Note: the PDK is modified. The flow below ran on ASAP7 with modified .lib files, in which the cells' delays, pin capacitances and power were randomly rescaled. The results are therefore not those of the original ASAP7. The other PDK files (.lef, .gds, wire RC) are unchanged.

File: config.mk
export PLATFORM = asap7
export DESIGN_NAME = decoder_2x4_stream
export DESIGN_NICKNAME = d
export VERILOG_FILES = /design/src/rtl/decoder_2x4_stream.sv
export SDC_FILE = /design/constraint.sdc
export NUM_CORES = 1
export LEC_CHECK = 0
export BC_NLDM_LIB_FILES = /design/modified/asap7sc7p5t_AO_RVT_FF_nldm_211120.lib /design/modified/asap7sc7p5t_INVBUF_RVT_FF_nldm_220122.lib /design/modified/asap7sc7p5t_OA_RVT_FF_nldm_211120.lib /design/modified/asap7sc7p5t_SIMPLE_RVT_FF_nldm_211120.lib /design/modified/asap7sc7p5t_SEQ_RVT_FF_nldm_220123.lib
export BUFFER_PORTS_ARGS = -buffer_cell BUFx2_ASAP7_75t_R
export CELL_PAD_IN_SITES_DETAIL_PLACEMENT = 2
export CELL_PAD_IN_SITES_GLOBAL_PLACEMENT = 2
export CORE_ASPECT_RATIO = 1.75
export CORE_MARGIN = 1
export CORE_UTILIZATION = 37
export CORNER = BC
export CTS_CLUSTER_SIZE = 30
export DETAILED_ROUTE_END_ITERATION = 16
export PLACE_DENSITY = 0.78
export SETUP_SLACK_MARGIN = 2.0
export SYNTH_ARGS = -nofsm -noshare
export SYNTH_HDL_FRONTEND = slang
export SYNTH_SLANG_ARGS = --single-unit
File: constraint.sdc
# times in ps, capacitances in fF
create_clock -name clk -period 175 [get_ports clk]
set_input_delay 52.5 -clock clk [delete_from_list [all_inputs] [get_ports clk]]
set_output_delay 52.5 -clock clk [all_outputs]
set_load 0.5 [all_outputs]
File: src/rtl/decoder_2x4_stream.sv
// rtl/decoder_2x4_stream.sv - registered binary-to-one-hot stream decoder with 2-entry buffer
module decoder_2x4_stream #(
  parameter int CODE_W = 2,
  parameter int CNT_W  = 8,
  parameter int OUT_W  = 2**CODE_W
) (
  input  logic              clk,
  input  logic              rst_n,
  input  logic              en,
  input  logic              in_valid,
  output logic              in_ready,
  input  logic [CODE_W-1:0] in_code,
  output logic              out_valid,
  input  logic              out_ready,
  output logic [OUT_W-1:0]  out_onehot,
  output logic [CNT_W-1:0]  dec_count
);

  logic [OUT_W-1:0] mem [2];
  logic             wr_ptr;
  logic             rd_ptr;
  logic [1:0]       occ;
  logic             push;
  logic             pop;

  // in_ready depends on state, en and reset only; out_ready never feeds it.
  assign in_ready   = rst_n & en & (occ != 2'd2);
  assign out_valid  = (occ != 2'd0);
  assign out_onehot = out_valid ? mem[rd_ptr] : '0;

  assign push = in_valid & in_ready;
  assign pop  = out_valid & out_ready;

  always_ff @(posedge clk or negedge rst_n) begin
    if (!rst_n) begin
      wr_ptr <= 1'b0;
      rd_ptr <= 1'b0;
      occ    <= 2'd0;
      mem[0] <= '0;
      mem[1] <= '0;
    end else begin
      if (push) begin
        mem[wr_ptr] <= OUT_W'(1) << in_code;
        wr_ptr      <= ~wr_ptr;
      end
      if (pop) begin
        rd_ptr <= ~rd_ptr;
      end
      case ({push, pop})
        2'b10:   occ <= occ + 2'd1;
        2'b01:   occ <= occ - 2'd1;
        default: occ <= occ;
      endcase
    end
  end

  always_ff @(posedge clk or negedge rst_n) begin
    if (!rst_n) begin
      dec_count <= '0;
    end else if (pop && (dec_count != {CNT_W{1'b1}})) begin
      dec_count <= dec_count + CNT_W'(1);
    end
  end

endmodule

File: asap7_excerpts/config.mk
# From asap7/config.mk (excerpt)
# The design's config.mk overrides what is set with ?=.
export DONT_USE_CELLS          = *x1p*_ASAP7* *xp*_ASAP7*
export DONT_USE_CELLS          += SDF* ICG*
export PLACE_DENSITY ?= 0.60
export MIN_ROUTING_LAYER       ?= M2
export MIN_CLK_ROUTING_LAYER   ?= M4
export MAX_ROUTING_LAYER       ?= M7
File: asap7_excerpts/tech.lef
# From asap7/lef/asap7_tech_1x_201209.lef (excerpt)
LAYER M2
  TYPE ROUTING ;
  DIRECTION HORIZONTAL ;
  WIDTH 0.018 ;
  PITCH 0.045 0.036 ;
END M2
LAYER M3
  TYPE ROUTING ;
  DIRECTION VERTICAL ;
  PITCH 0.036 ;
  WIDTH 0.018 ;
END M3
LAYER M4
  TYPE ROUTING ;
  DIRECTION HORIZONTAL ;
  PITCH 0.048 ;
  WIDTH 0.024 ;
END M4
LAYER M5
  TYPE ROUTING ;
  DIRECTION VERTICAL ;
  PITCH 0.048 ;
  WIDTH 0.024 ;
END M5
LAYER M6
  TYPE ROUTING ;
  DIRECTION HORIZONTAL ;
  PITCH 0.064 ;
  WIDTH 0.032 ;
END M6
LAYER M7
  TYPE ROUTING ;
  DIRECTION VERTICAL ;
  PITCH 0.064 ;
  WIDTH 0.032 ;
  TYPE ROUTING ;
  DIRECTION VERTICAL ;
END M7
# From asap7/lef/asap7sc7p5t_28_R_1x_220121a.lef (excerpt)
SITE asap7sc7p5t
  CLASS CORE ;
  SIZE 0.054 BY 0.270 ;
END asap7sc7p5t
File: asap7_excerpts/setRC.tcl
# From asap7/setRC.tcl (excerpt)
# kohm/um and fF/um, for estimates until the routed wires are extracted.
set_layer_rc -layer M2 -resistance 4.62311E-02 -capacitance 1.84542E-01
set_layer_rc -layer M3 -resistance 3.63251E-02 -capacitance 1.53955E-01
set_layer_rc -layer M4 -resistance 2.03083E-02 -capacitance 1.89434E-01
set_layer_rc -layer M5 -resistance 1.93005E-02 -capacitance 1.71593E-01
set_layer_rc -layer M6 -resistance 1.18619E-02 -capacitance 1.76146E-01
set_layer_rc -layer M7 -resistance 1.25311E-02 -capacitance 1.47030E-01
set_wire_rc -signal -resistance 3.23151E-02 -capacitance 1.73323E-01
set_wire_rc -clock -resistance 5.13971E-02 -capacitance 1.44549E-01
File: asap7_excerpts/modified/cells.lib
/* modified .lib: these are not the original PDK's values */
/* Excerpt of the modified library that the flow read. Cells: for some kinds of gate, the type with
   the most total area after synthesis of run 1. It also covers part of the worst setup path after
   layout of run 1. Delay tables are given for some arcs of that path, cut to the rows and columns
   near its slews and loads. Where several tables fit an arc's edges, the slowest sets its delay;
   tables that set no delay on this path are left out. The other tables are samples, cut to their
   first index points. Units and nominal conditions, the same in each file, are given once.
   Everything else is left out. */
/* /design/modified/asap7sc7p5t_AO_RVT_FF_nldm_211120.lib (modified) */
library (asap7sc7p5t_AO_RVT_FF_nldm_211120) {
  delay_model : table_lookup;
  capacitive_load_unit (1,ff);
  leakage_power_unit : "1pW";
  time_unit : "1ps";
  voltage_unit : "1V";
  nom_voltage : 0.77;
  lu_table_template (delay_template_7x7_x1) {
    variable_1 : input_net_transition;
    variable_2 : total_output_net_capacitance;
  }
  cell (AO21x1_ASAP7_75t_R) {
    area : 0.08748;
    leakage_power () {
      value : 98.4181;
    }
    pin (Y) {
      direction : output;
      function : "(A1 * A2) + (B)";
      timing () {
        related_pin : "A1";
        timing_sense : positive_unate;
        timing_type : combinational;
        cell_rise (delay_template_7x7_x1) {
          index_1 ("5, 10, 20");
          index_2 ("0.72, 1.44");
          values ( \
            "8.36774, 9.91141", \
            "8.96356, 10.5097", \
            "9.95003, 11.5245" \
          );
        }
      }
    }
    pin (A1) {
      direction : input;
      capacitance : 0.79981;
    }
    pin (A2) {
      direction : input;
      capacitance : 0.818083;
    }
    pin (B) {
      direction : input;
      capacitance : 0.818457;
    }
  }
}
/* /design/modified/asap7sc7p5t_INVBUF_RVT_FF_nldm_220122.lib (modified) */
library (asap7sc7p5t_INVBUF_RVT_FF_nldm_211120) {
  lu_table_template (delay_template_7x7_x1) {
    variable_1 : input_net_transition;
    variable_2 : total_output_net_capacitance;
  }
  power_lut_template (power_template_7x7_x1) {
    variable_1 : input_transition_time;
    variable_2 : total_output_net_capacitance;
  }
  cell (BUFx2_ASAP7_75t_R) {
    area : 0.0729;
    leakage_power () {
      value : 132.207;
    }
    pin (Y) {
      direction : output;
      function : "A";
    }
    pin (A) {
      direction : input;
      capacitance : 0.69245;
    }
  }
  cell (BUFx3_ASAP7_75t_R) {
    area : 0.08748;
    pin (Y) {
      direction : output;
      function : "A";
      timing () {
        related_pin : "A";
        timing_sense : positive_unate;
        timing_type : combinational;
        cell_fall (delay_template_7x7_x1) {
          index_1 ("5, 10");
          index_2 ("1.44, 2.88");
          values ( \
            "11.323, 12.8207", \
            "12.824, 14.3227" \
          );
        }
      }
    }
    pin (A) {
      direction : input;
      capacitance : 0.832216;
    }
  }
  cell (INVx1_ASAP7_75t_R) {
    area : 0.04374;
    leakage_power () {
      value : 28.7023;
    }
    pin (Y) {
      direction : output;
      function : "!A";
      internal_power () {
        related_pin : "A";
        rise_power (power_template_7x7_x1) {
          index_1 ("5, 10");
          index_2 ("0.72, 1.44");
          values ( \
            "0.170164, 0.175253", \
            "0.163839, 0.166902" \
          );
        }
      }
    }
    pin (A) {
      direction : input;
      capacitance : 0.950365;
    }
  }
  cell (INVx3_ASAP7_75t_R) {
    area : 0.0729;
    pin (Y) {
      direction : output;
      function : "!A";
      timing () {
        related_pin : "A";
        timing_sense : negative_unate;
        timing_type : combinational;
        cell_fall (delay_template_7x7_x1) {
          index_1 ("5, 10, 20");
          index_2 ("2.88, 5.76, 11.52");
          values ( \
            "3.61017, 5.18905, 8.3307", \
            "4.53148, 6.29926, 9.4045", \
            "5.76592, 8.09858, 11.6985" \
          );
        }
      }
    }
    pin (A) {
      direction : input;
      capacitance : 2.72364;
    }
  }
}
/* /design/modified/asap7sc7p5t_OA_RVT_FF_nldm_211120.lib (modified) */
library (asap7sc7p5t_OA_RVT_FF_nldm_211120) {
  lu_table_template (delay_template_7x7_x1) {
    variable_1 : input_net_transition;
    variable_2 : total_output_net_capacitance;
  }
  cell (OA211x2_ASAP7_75t_R) {
    area : 0.11664;
    leakage_power () {
      value : 185.68;
    }
    pin (Y) {
      direction : output;
      function : "(A1 * B * C) + (A2 * B * C)";
      timing () {
        related_pin : "B";
        timing_sense : positive_unate;
        timing_type : combinational;
        when : "(A1 * A2 * C)";
        cell_fall (delay_template_7x7_x1) {
          index_1 ("5, 10");
          index_2 ("1.44, 2.88");
          values ( \
            "22.5024, 25.0358", \
            "23.896, 26.4265" \
          );
        }
      }
    }
    pin (A1) {
      direction : input;
      capacitance : 0.557401;
    }
    pin (A2) {
      direction : input;
      capacitance : 0.587532;
    }
    pin (B) {
      direction : input;
      capacitance : 0.450128;
    }
    pin (C) {
      direction : input;
      capacitance : 0.460679;
    }
  }
}
/* /design/modified/asap7sc7p5t_SIMPLE_RVT_FF_nldm_211120.lib (modified) */
library (asap7sc7p5t_SIMPLE_RVT_FF_nldm_250407) {
  lu_table_template (delay_template_7x7) {
    variable_1 : input_net_transition;
    variable_2 : total_output_net_capacitance;
  }
  power_lut_template (power_template_7x7) {
    variable_1 : input_transition_time;
    variable_2 : total_output_net_capacitance;
  }
  cell (AND2x4_ASAP7_75t_R) {
    area : 0.1458;
    pin (Y) {
      direction : output;
      function : "(A * B)";
      timing () {
        related_pin : "A";
        timing_sense : positive_unate;
        timing_type : combinational;
        cell_rise (delay_template_7x7) {
          index_1 ("10, 20");
          index_2 ("2.88, 5.76");
          values ( \
            "14.6798, 17.1038", \
            "16.3303, 18.7686" \
          );
        }
      }
    }
    pin (A) {
      direction : input;
      capacitance : 1.20727;
    }
    pin (B) {
      direction : input;
      capacitance : 1.16341;
    }
  }
  cell (AND4x1_ASAP7_75t_R) {
    area : 0.10206;
    cell_leakage_power : 105.269;
    leakage_power () {
      value : 105.269;
    }
    pin (Y) {
      direction : output;
      function : "(A * B * C * D)";
    }
    pin (A) {
      direction : input;
      capacitance : 0.703621;
    }
    pin (B) {
      direction : input;
      capacitance : 0.656829;
    }
    pin (C) {
      direction : input;
      capacitance : 0.654959;
    }
    pin (D) {
      direction : input;
      capacitance : 0.67416;
    }
  }
  cell (NAND2x1_ASAP7_75t_R) {
    area : 0.08748;
    cell_leakage_power : 78.1344;
    leakage_power () {
      value : 78.1344;
    }
    pin (Y) {
      direction : output;
      function : "(!A) + (!B)";
      timing () {
        related_pin : "A";
        timing_sense : negative_unate;
        timing_type : combinational;
        cell_rise (delay_template_7x7) {
          index_1 ("5, 10, 20");
          index_2 ("0.72, 1.44");
          values ( \
            "7.98759, 10.0499", \
            "9.6758, 11.7504", \
            "12.6631, 15.1316" \
          );
        }
      }
      internal_power () {
        related_pin : "B";
        rise_power (power_template_7x7) {
          index_1 ("5, 10");
          index_2 ("0.72, 1.44");
          values ( \
            "0.217553, 0.237856", \
            "0.198421, 0.216036" \
          );
        }
      }
    }
    pin (A) {
      direction : input;
      capacitance : 0.992662;
    }
    pin (B) {
      direction : input;
      capacitance : 0.994106;
    }
  }
  cell (NOR2x1_ASAP7_75t_R) {
    area : 0.08748;
    cell_leakage_power : 41.7443;
    leakage_power () {
      value : 41.7443;
    }
    pin (Y) {
      direction : output;
      function : "(!A * !B)";
      timing () {
        related_pin : "A";
        timing_sense : negative_unate;
        timing_type : combinational;
        cell_rise (delay_template_7x7) {
          index_1 ("5, 10, 20");
          index_2 ("0.72, 1.44");
          values ( \
            "5.56019, 7.10824", \
            "6.55892, 8.15638", \
            "7.8456, 9.75021" \
          );
        }
      }
    }
    pin (A) {
      direction : input;
      capacitance : 1.05676;
    }
    pin (B) {
      direction : input;
      capacitance : 1.07106;
    }
  }
  cell (OR3x1_ASAP7_75t_R) {
    area : 0.08748;
    cell_leakage_power : 64.0699;
    leakage_power () {
      value : 64.0699;
    }
    pin (Y) {
      direction : output;
      function : "(A) + (B) + (C)";
      timing () {
        related_pin : "A";
        timing_sense : positive_unate;
        timing_type : combinational;
        cell_rise (delay_template_7x7) {
          index_1 ("5, 10, 20");
          index_2 ("0.72, 1.44");
          values ( \
            "10.0854, 12.1868", \
            "11.5061, 13.6102", \
            "13.4467, 15.5811" \
          );
        }
      }
    }
    pin (A) {
      direction : input;
      capacitance : 0.869414;
    }
    pin (B) {
      direction : input;
      capacitance : 0.815539;
    }
    pin (C) {
      direction : input;
      capacitance : 0.859536;
    }
  }
  cell (TIEHIx1_ASAP7_75t_R) {
    area : 0.04374;
    cell_leakage_power : 1.19349;
    leakage_power () {
      value : 1.19349;
    }
    pin (H) {
      direction : output;
      function : "1";
    }
  }
  cell (XNOR2x2_ASAP7_75t_R) {
    area : 0.16038;
    cell_leakage_power : 226.917;
    leakage_power () {
      value : 226.917;
    }
    pin (Y) {
      direction : output;
      function : "(A * B) + (!A * !B)";
      timing () {
        related_pin : "A";
        timing_sense : non_unate;
        timing_type : combinational;
        cell_rise (delay_template_7x7) {
          index_1 ("5, 10, 20");
          index_2 ("1.44, 2.88, 5.76");
          values ( \
            "19.9059, 22.0826, 25.9906", \
            "21.0151, 23.197, 27.101", \
            "22.9564, 25.1355, 29.0496" \
          );
        }
      }
    }
    pin (A) {
      direction : input;
      capacitance : 1.53678;
    }
    pin (B) {
      direction : input;
      capacitance : 1.44036;
    }
  }
}
/* /design/modified/asap7sc7p5t_SEQ_RVT_FF_nldm_220123.lib (modified) */
library (asap7sc7p5t_SEQ_RVT_FF_nldm_220123) {
  lu_table_template (delay_template_7x7) {
    variable_1 : input_net_transition;
    variable_2 : total_output_net_capacitance;
  }
  power_lut_template (passive_power_template_7x1) {
    variable_1 : input_transition_time;
  }
  cell (DFFASRHQNx1_ASAP7_75t_R) {
    area : 0.37908;
    leakage_power () {
      value : 255.499;
    }
    pin (QN) {
      direction : output;
      function : "IQN";
      timing () {
        related_pin : "CLK";
        timing_sense : non_unate;
        timing_type : rising_edge;
        cell_rise (delay_template_7x7) {
          index_1 ("20, 40, 80");
          index_2 ("1.44, 2.88, 5.76");
          values ( \
            "33.979, 38.4112, 45.7673", \
            "36.9633, 41.3967, 48.7523", \
            "40.8774, 45.3081, 52.6591" \
          );
        }
      }
    }
    pin (CLK) {
      direction : input;
      capacitance : 0.603782;
      internal_power () {
        when : "(!D * !RESETN * !SETN * !QN)";
        rise_power (passive_power_template_7x1) {
          index_1 ("5, 10");
          values ( \
            "0.237495, 0.234059" \
          );
        }
      }
    }
    pin (D) {
      direction : input;
      capacitance : 0.748115;
    }
    pin (RESETN) {
      direction : input;
      capacitance : 0.963491;
    }
    pin (SETN) {
      direction : input;
      capacitance : 1.39735;
    }
    ff (IQN,IQNN) {
      clear : "!SETN";
      clocked_on : "CLK";
      next_state : "!D";
      preset : "!RESETN";
    }
  }
}
# results with the modified .lib
# The excerpt's cells in the synthesized netlist of run 1
[synth_cell_usage]
columns = ["lib_cell", "count", "area_um2"]
rows = [
  ["DFFASRHQNx1", 20, 7.582],
  ["INVx1", 24, 1.050],
  ["NAND2x1", 10, 0.875],
  ["OA211x2", 7, 0.816],
  ["XNOR2x2", 4, 0.642],
  ["OR3x1", 5, 0.437],
  ["AO21x1", 4, 0.350],
  ["AND4x1", 3, 0.306],
  ["BUFx2", 3, 0.219],
  ["NOR2x1", 2, 0.175],
  ["AND2x4", 1, 0.146],
  ["TIEHIx1", 1, 0.044],
  ["other types (17)", 30, 3.528],
  ["all cells", 114, 16.169],
]

# Worst setup path after layout of run 1, arc by arc
# Extracted parasitics: loads include the wires, and delays are computed at the effective capacitance, not at the whole load.
[layout_launch]
kind = "register to output"
launch_clock_arrival_ps = 33.1
[layout_arcs]
columns = ["lib_cell", "arc", "edge_in_out", "input_wire_delay_ps", "input_transition_ps", "output_load_fF", "arc_delay_ps", "out_arrival_ps"]
rows = [
  ["DFFASRHQNx1", "CLK to QN", "rise to rise", 0.0, 25.3, 2.64, 38.4, 71.5],
  ["AND2x4", "A to Y", "rise to rise", 0.2, 19.9, 3.76, 16.9, 88.7],
  ["INVx3", "A to Y", "rise to fall", 0.3, 9.7, 4.71, 5.4, 94.4],
  ["OA211x2", "B to Y", "fall to fall", 0.5, 7.8, 1.06, 22.6, 117.5],
  ["BUFx3", "A to Y", "fall to fall", 0.1, 8.9, 0.70, 11.7, 129.3],
]
[layout_path_end]
arrival_ps = 129.3
required_ps = 122.5
slack_ps = -6.8

# results with the modified .lib
==> results.ini, run 1 <==
[synthesis]
ys.flop_type = DFFASRHQNx1
synth.distinct_cells = 29
synth_fa_ha_area_share_pct = 0
yosys.area.top_type = DFFASRHQNx1
ys_seq_elements = 20
netlist_area_um2 = 16.2
synth-xor-area-share_pct = 6.04
synth_top_area_share_pct = 46.9
async_flop_share_pct = 100
synth_most_common_cell = INVx1
yosys-top-cells-count = 24 x INVx1, 20 x DFFASRHQNx1, 10 x NAND2x1
synth_compound_area_share_pct = 18.3
ys_warn_count = 1
yosysSeqAreaShare_pct = 46.9
synthTopCellsByArea = DFFASRHQNx1 47%, INVx1 6.5%, NAND2x1 5.4%
synth_comb_area_leader = simple AND/OR/NAND/NOR gates
syn_inst = 114
yosys.area_share.simple_pct = 19.4
avgSynthCellArea_um2 = 0.142

[floorplanning]
die_area_um2 = 75.2
initial_core_util_pct = 37.7
io_pins = 21
design.core.area_um2 = 42.9
die_x_um = 7.00
rows = 32
die_y_um = 10.7

[clock_network]
cts_tree = built
cts_sinks = 20
cts_buffers = 3
h-tree-depth = 1
clkSlewWorstSetupHoldPaths_ps = 25
insertion_delay_ps = 33
root_buffer = BUFx2
cts_buffer_depth = 2

[sta]
finalSetupViolCount = 4
period_needed_ps = 182
hold_viol = 0
clock_skew_ps = 2.81
fin_ws_ps = -6.84
slew_violations = 0
rsz0062_at_grt = yes
holdWs_ps = 28.5
finalCritPeriodShare_pct = 104
worstMarginPinSlew_ps = 58.1
slew_headroom_pct = 81.8
fmax_mhz = 5500

[layout]
syn2layout_area_growth_pct = 35.8
fin_nets = 179
antenna_cells = 0
post_route_cells_drive_above_1_share_pct = 40.0
design_area_um2 = 22.0

[route]
drt-wirelength-per-cell_um = 1.58
ant_nets = 0
drtIter0Drc = 29
drt-pass1-iter-count = 2
routed_via_density = 4.91
route.vias.total = 1149
drc = 0
routed_wl_um = 370

[global_routing]
grt_pass1_vias = 1321
track_usage_pct = 6.55
grt_pass1_wl_um = 617
grt_max_degree = 16
globalRouteOverflowTotal = 0

[pwr]
p_sw_uw = 411
ir_drop_v = 0.0115
clockPowerShare_pct = 8.6
p_int_uw = 560
pwr-share-seq_pct = 30.0
finalPower_uw = 971
p_leak_uw = 0.0144
sw_frac_of_total_pct = 42.3
combPwrFrac_pct = 61.4
power_density_nw_per_um2 = 44200

[worst_setup_path]
critPathLaunchType = register
crit_family = flip-flops
crit_buf_inv = 2
path_max_fanout = 6
r2r-end = dec_count[1]
path_cells = AND2x4 > INVx3 > OA211x2 > BUFx3
slowest_delay_ps = 38
crit_arrival_ps = 129
slowest_stage = DFFASRHQNx1
reg2reg_slack_ps = 16
crit_required_ps = 123
critPathKind = register to primary output
worst_r2r_path_depth = 7
timing.rr.start = occ[1]
setup.worst_path.end_class = primary output

[place]
port_buffers = 20
hpwlAfterDp_um = 298
placed_cell_area_um2 = 20.9
post-place-ws_ps = 14.2
finalWeightedCongestion = 0.518

[status]
outcome = finished with violations
violations = setup timing

[flow_run]
maxCapViolCount = 0

[min_path]
hp-class = input port to asynchronous set/reset pin

-- repair_timing --
item / CTS / global route
pin swaps: 1 / 1
setup buffers: 5 / 2
hold buffers: 0 / 0
gates resized for setup: 7 / 1
setup endpoints to repair: 5 / 5
-- worst max path at each step --
stage                       startpoint       endpoint  slack (ps)  cells after the start
after floorplan           dec_count[1]   dec_count[7]          15                      4
after global placement           rst_n         mem[6]          15                      5
after detailed placement         rst_n         mem[7]          14                      5
after CTS                       occ[1]  out_onehot[2]          -6                      4
after global routing            rd_ptr  out_onehot[0]         -10                      4
final                           occ[1]  out_onehot[2]          -7                      4
-- worst register-to-register path, delay by kind of cell (launching register included) --
family / cells / stage delay (ps)
DFF: 1 / 39
xor gates and xnor gates: 1 / 15
buffers and inverters: 3 / 29
and+or+nand+nor: 2 / 39
AOI/OAI and AO/OA: 1 / 28
-- cells in the final DEF (no fill, tap or decap), types with 2 or more instances in the layout --
cell and instances:
NAND2x1 10, AOI21x1 2, BUFx3 21, XNOR2x2 4
AND2x4 2, OA21x2 5, INVx1 23, AND2x2 2
OAI21x1 3, DFFASRHQNx1 20, AND4x1 3, TIEHIx1 20
OR4x1 4, OA211x2 7, AOI22x1 2, AO21x1 4
OR3x1 5, BUFx2 19, NOR2x1 2
-- metal layers --
layer  vias to the layer above  routed length [µm]  GRT usage [%]
M3                          28                 236           17.5
M1                         463                   -              -
M6                           0                   0              0
M7                           -                   0              0
M5                           0                   6           1.90
M2                         647                 115           10.4
M4                          11                  11           1.16
-- registers in the layout (all words and copies together), names as in the netlist --
signal,flops
wr_ptr,1
dec_count,8
mem,8
rd_ptr,1
occ,2
-- cell families after synthesis --
logic type / Yosys count
AND/OR/NAND/NOR: 33
flip-flops: 20
XOR/XNOR: 6
AO/OA/AOI/OAI: 25
other: 1
buffers and inverters: 29
-- final cells by class --
type | instances | area [µm²]
tap | 64 | 1.87
multi-input combinational | 64 | 7.13
fill | 309 | 21.0
clock buffer | 3 | 0.219
sequential | 20 | 7.58
tie | 20 | 0.875
timing repair buffer | 38 | 3.15
inverter | 25 | 1.14
-- metrics by stage --
stage	cells	TNS (ps)	util (%)
after global routing	234	-40.3	51.2
final	234	-25.6	51.2
after detailed placement	224	0	48.7
after CTS	232	-24.5	50.7
after floorplan	133	0	-
after global placement	224	0	48.7
-- power groups by stage --
stage / sequential (µW) / clock, µW / combinational (µW)
after floorplan: 304 / 0 / 343
after global placement: 302 / 0 / 499
after detailed placement: 306 / 0 / 511
after CTS: 292 / 84.1 / 586
after global routing: 299 / 88.2 / 627
final: 291 / 83.2 / 596
Note: power is estimated with default switching activity, not from simulation.
==> inputs of run 2 (changes only) <==
Settings changed: REMOVE_ABC_BUFFERS set to 1, SETUP_SLACK_MARGIN 2.0 to 40.0.
# results with the modified .lib
==> results.ini, run 2 (synthesis results as in run 1) <==
[floorplanning]
die_y_um = 10.7  ; unchanged
die_area_um2 = 75.2  ; unchanged
die_x_um = 7.00  ; unchanged
rows = 32  ; unchanged
design.core.area_um2 = 42.9  ; unchanged
io_pins = 21  ; unchanged
initial_core_util_pct = 37.7  ; unchanged

[clock_network]
cts_buffers = 3  ; unchanged
h-tree-depth = 1  ; unchanged
root_buffer = BUFx2
ctsHoldBuffers = 0  ; unchanged
cts_buffer_depth = 2  ; unchanged
cts_tree = built
cts_sinks = 20  ; unchanged
insertion_delay_ps = 34  ; about the same
clkSlewWorstSetupHoldPaths_ps = 28  ; +3 ps

[sta]
clock_skew_ps = 3.54  ; +0.730 ps
worstMarginPinSlew_ps = 70.2  ; +12.1 ps
fmax_mhz = 5400  ; -1.9%
period_needed_ps = 185  ; +3.50 ps
finalCritPeriodShare_pct = 106  ; +2.0 points
rsz0062_at_grt = yes
fin_ws_ps = -10.3  ; -3.50 ps
slew_violations = 0  ; unchanged
tns_ps = -41.4  ; -15.7 ps
hold_viol = 0  ; unchanged
slew_headroom_pct = 78.1  ; -3.8 points
holdWs_ps = 31.8  ; +3.36 ps
finalSetupViolCount = 5  ; +1

[worst_setup_path]
timing.rr.start = dec_count[1]
critPathLaunchType = register
critical_path.startpoint = occ[1]
path_max_fanout = 6  ; unchanged
setup.worst_path.end_class = primary output
worstSetupPathDepth = 4  ; unchanged
slowest_stage = DFFASRHQNx1
crit_arrival_ps = 133  ; +4 ps
slowest_delay_ps = 38  ; about the same
path_cells = AND2x4 > INVx3 > OA211x2 > BUFx3
crit_buf_inv = 2  ; unchanged
critPathKind = register to primary output
worst_r2r_path_depth = 4  ; -3
crit_required_ps = 123  ; about the same
crit_family = flip-flops

[layout]
syn2layout_area_growth_pct = 55.3
layout_commonest_cell = BUFx3
multi_input_area_um2 = 7.30  ; +2.5%
layout_common_cells = 46 x BUFx3, 20 x DFFASRHQNx1, 20 x TIEHIx1
final-instance-count-excl-fill = 260  ; +11%
fin_nets = 204  ; +14%
antenna_cells = 0  ; unchanged
top_regs = dec_count x8, mem x8, occ x2
ff_latch_area_um2 = 7.58  ; unchanged
fin_util_pct = 58.5  ; +7.3 points
fillCellCount = 311  ; +0.65%
post_route_cells_drive_above_1_share_pct = 51.5  ; +12 points

[place]
port_buffers = 20  ; unchanged
dp.cells = 222  ; -0.89%
hpwlAfterDp_um = 305  ; +2.3%
finalWeightedCongestion = 0.523  ; +1.0%

[route]
routedLengthm2_um = 185  ; +61%
m3_length_um = 331  ; +40%
m4_wirelength_um = 39  ; +250%
drc = 0  ; unchanged
drt-wirelength-per-cell_um = 2.21  ; +40%
route.vias.total = 1433  ; +25%
routed_wl_um = 575  ; +55%
drt-pass1-iter-count = 4  ; +2
top_layer_used = M5
routed_via_density = 5.51  ; +12%
drtIter0Drc = 73  ; +150%
ant_nets = 0  ; unchanged

[global_routing]
grt_pass1_vias = 1402  ; +6.1%
globalRouteOverflowTotal = 0  ; unchanged
grt_max_degree = 21  ; +5
track_usage_pct = 8.21  ; +1.7 points
grt_pass1_wl_um = 751  ; +22%

[pwr]
p_leak_uw = 0.0196  ; +36%
ir_drop_v = 0.0123  ; +6.6%
power_density_nw_per_um2 = 49900  ; +13%

[min_path]
whs_path_depth = 1
worstHoldStart = mem[4]
hp-class = register to register

[flow_run]
maxCapViolCount = 0  ; unchanged

[status]
outcome = finished with violations
violations = setup timing

## run 2: cell count changes in the layout (fill, tap and decap cells not counted), moves of 2 or more
cell and delta:
NAND2x2 +2, BUFx6f +7, BUFx3 +25, INVx2 +4
INVx1 -4, BUFx2 -8, NAND2x1 -2
## run 2: cell type report
type                    instances  share of cell area [%]
tie cells                      20                    3.48
inverters                      25                    4.76
well taps                      64                    7.43
repair buffers                 63                    23.5
multi-input cells              64                    29.1
clock buffers                   4                    1.57
flip-flops and latches         20                    30.2
## run 2: timing repair
| item | 4_1_cts | 5_1_grt |
|---|---|---|
| gates resized for setup | 31 | 5 |
| setup buffers | 26 | 8 |
| setup endpoints to repair | 22 | 33 |
| endpoints found under the hold margin | 0 | 0 |
| pin swaps | 21 | 16 |
## run 2: metal layers
layer	global-route usage, %	up-vias
M7	0	-
M6	0	0
M5	1.84	0
M4	1.87	18
M3	20.8	77
M2	14.5	824
M1	-	514
## run 2: path summary, 6_finish.rpt
check,to,slack [ps]
max,out_onehot[1],-10
min,mem[4],32
max reg2reg,dec_count[7],10
min reg2reg,mem[4],32
max in group asynchronous,mem[5],121
min in group asynchronous,dec_count[6],37
## run 2: report_power, final
group	total [µW]	switching (µW)	internal, µW
Clock	117	64.2	52.7
Combinational	838	352	486
Sequential	298	91.7	207
Total	1250	508	746
## run 2: stage by stage
step | setup slack [ps] | cell area [µm²] | power [µW]
2_1_floorplan | 15.4 | 16.6 | 626
3_3_place_gp | 15.8 | 20.7 | 793
3_5_place_dp | 14.7 | 20.7 | 810
4_1_cts | -7.44 | 24.3 | 1160
5_1_grt | -13.3 | 25.1 | 1290
6_report | -10.3 | 25.1 | 1250
==> inputs of run 3 (changes only) <==
Settings changed: GPL_TIMING_DRIVEN set to 0, MAX_ROUTING_LAYER set to M5.
# results with the modified .lib
==> results.ini, run 3 (synthesis results as in run 1) <==
[worst_setup_path]
critPathKind = register to primary output
setup.worst_path.end_class = primary output
crit_required_ps = 123  ; about the same
worst_r2r_path_depth = 5  ; +1
crit_arrival_ps = 132  ; about the same
reg2reg_slack_ps = 10  ; about the same
critPathLaunchType = register
path_max_fanout = 5  ; -1

[sta]
fmax_mhz = 5430  ; +0.58%
rsz0062_at_grt = yes
fin_ws_ps = -9.27  ; +1.06 ps
period_needed_ps = 184  ; -1.06 ps
hold_viol = 0  ; unchanged
slew_violations = 0  ; unchanged
slew_headroom_pct = 80.5  ; +2.4 points
holdWs_ps = 15.9  ; -16.0 ps
clock_skew_ps = 3.17  ; -0.373 ps
worstMarginPinSlew_ps = 62.5  ; -7.70 ps
finalCritPeriodShare_pct = 105  ; -0.61 points
finalSetupViolCount = 4  ; -1

[route]
routed_wl_um = 554  ; -3.7%
route.vias.total = 1430  ; -0.21%
routed_via_density = 5.56  ; +0.96%
routedLengthm2_um = 179  ; -3.2%
ant_nets = 0  ; unchanged
drtIter0Drc = 57  ; -22%
m4_wirelength_um = 25  ; -36%
drt-pass1-iter-count = 4  ; unchanged
drc = 0  ; unchanged
m3_length_um = 334  ; +0.91%
drt-wirelength-per-cell_um = 2.16  ; -2.5%

[global_routing]
grt_pass1_vias = 1382  ; -1.4%
grt_max_degree = 23  ; +9.5%
globalRouteOverflowTotal = 0  ; unchanged
grt_pass1_wl_um = 736  ; -2.0%
track_usage_pct = 10.5  ; +2.3 points

[floorplanning]
die_x_um = 7.00  ; unchanged
rows = 32  ; unchanged
die_y_um = 10.7  ; unchanged
die_area_um2 = 75.2  ; unchanged
io_pins = 21  ; unchanged
initial_core_util_pct = 37.7  ; unchanged
design.core.area_um2 = 42.9  ; unchanged

[place]
port_buffers = 20  ; unchanged
finalWeightedCongestion = 0.544  ; +4.0%
hpwlAfterDp_um = 273  ; -10%

[pwr]
power_density_nw_per_um2 = 50200  ; +0.51%
finalPower_uw = 1250  ; -0.36%
p_leak_uw = 0.0192  ; -2.1%
ir_drop_v = 0.0138  ; +12%

[clock_network]
insertion_delay_ps = 35  ; about the same
cts_tree = built
cts_sinks = 20  ; unchanged
root_buffer = BUFx2
cts_buffers = 3  ; unchanged
clkSlewWorstSetupHoldPaths_ps = 28  ; about the same
cts_buffer_depth = 2  ; unchanged
h-tree-depth = 1  ; unchanged

[status]
outcome = finished with violations
violations = setup timing

[layout]
top_regs = dec_count x8, mem x8, occ x2
syn2layout_area_growth_pct = 53.9
layout_commonest_cell = BUFx3
post_route_cells_drive_above_1_share_pct = 49.7  ; -1.8 points
fin_nets = 201  ; -1.5%
antenna_cells = 0  ; unchanged
layout_common_cells = 45 x BUFx3, 20 x INVx1, 20 x DFFASRHQNx1, 20 x TIEHIx1

[min_path]
hp-class = input port to asynchronous set/reset pin

[flow_run]
maxCapViolCount = 0  ; unchanged

==> run 3: final cells by class <==
class	instances	area, µm²
clock buffers	4	0.394
inverters	25	1.18
fillers	307	18.0
repair buffers	60	5.69
flip-flops and latches	20	7.58
multi-input cells	64	7.30
well taps	64	1.87
tie cells	20	0.875
==> run 3: per-stage QoR <==
| stage | cell area [µm²] | worst slack, ps | utilization [%] | cells | TNS (ps) |
|---|---|---|---|---|---|
| 6_report | 24.9 | -9.27 | 58.0 | 257 | -33.7 |
| 5_1_grt | 24.9 | -12.7 | 58.0 | 257 | -51.6 |
| 4_1_cts | 23.8 | -7.34 | 55.3 | 247 | -28.7 |
| 3_5_place_dp | 20.0 | -22.9 | 46.5 | 213 | -122 |
| 3_3_place_gp | 20.0 | -21.1 | 46.5 | 213 | -114 |
| 2_1_floorplan | 16.6 | 15.4 | - | 129 | 0 |
==> run 3: where the power goes <==
part	switching, µW	internal (µW)	total (µW)
registers	96.0	207	303
clock network	64.0	52.6	117
logic	346	484	830
==> run 3: path summary, 6_finish.rpt <==
path                                    from       endpoint
worst min register to register        mem[4]         mem[4]
min in group clk                      mem[4]         mem[4]
worst max-delay path                  rd_ptr  out_onehot[0]
max in group asynchronous              rst_n   dec_count[5]
worst min-delay path                   rst_n         wr_ptr
worst max register to register  dec_count[3]   dec_count[6]
==> run 3: repair_timing <==
| action | 4_1_cts | 5_1_grt |
|---|---|---|
| setup endpoints to repair | 33 | 31 |
| gates resized for setup | 27 | 8 |
| hold buffers | 0 | 0 |
| pin swaps | 16 | 14 |
| setup buffers | 30 | 10 |
==> run 3: per-layer routing <==
layer / track usage (%) / part of all wire [%]
M2: 14.5 / 32
M3: 20.4 / 60
M4: 1.49 / 4.5
M5: 1.90 / 2.5
M6: - / 0
M7: - / 0
==> run 3: critical path, cell delays in order (launching register included) <==
cell and delay (ps):
DFFASRHQNx1 38, BUFx6f 15, NAND2x1 7, OA211x2 25, BUFx3 12
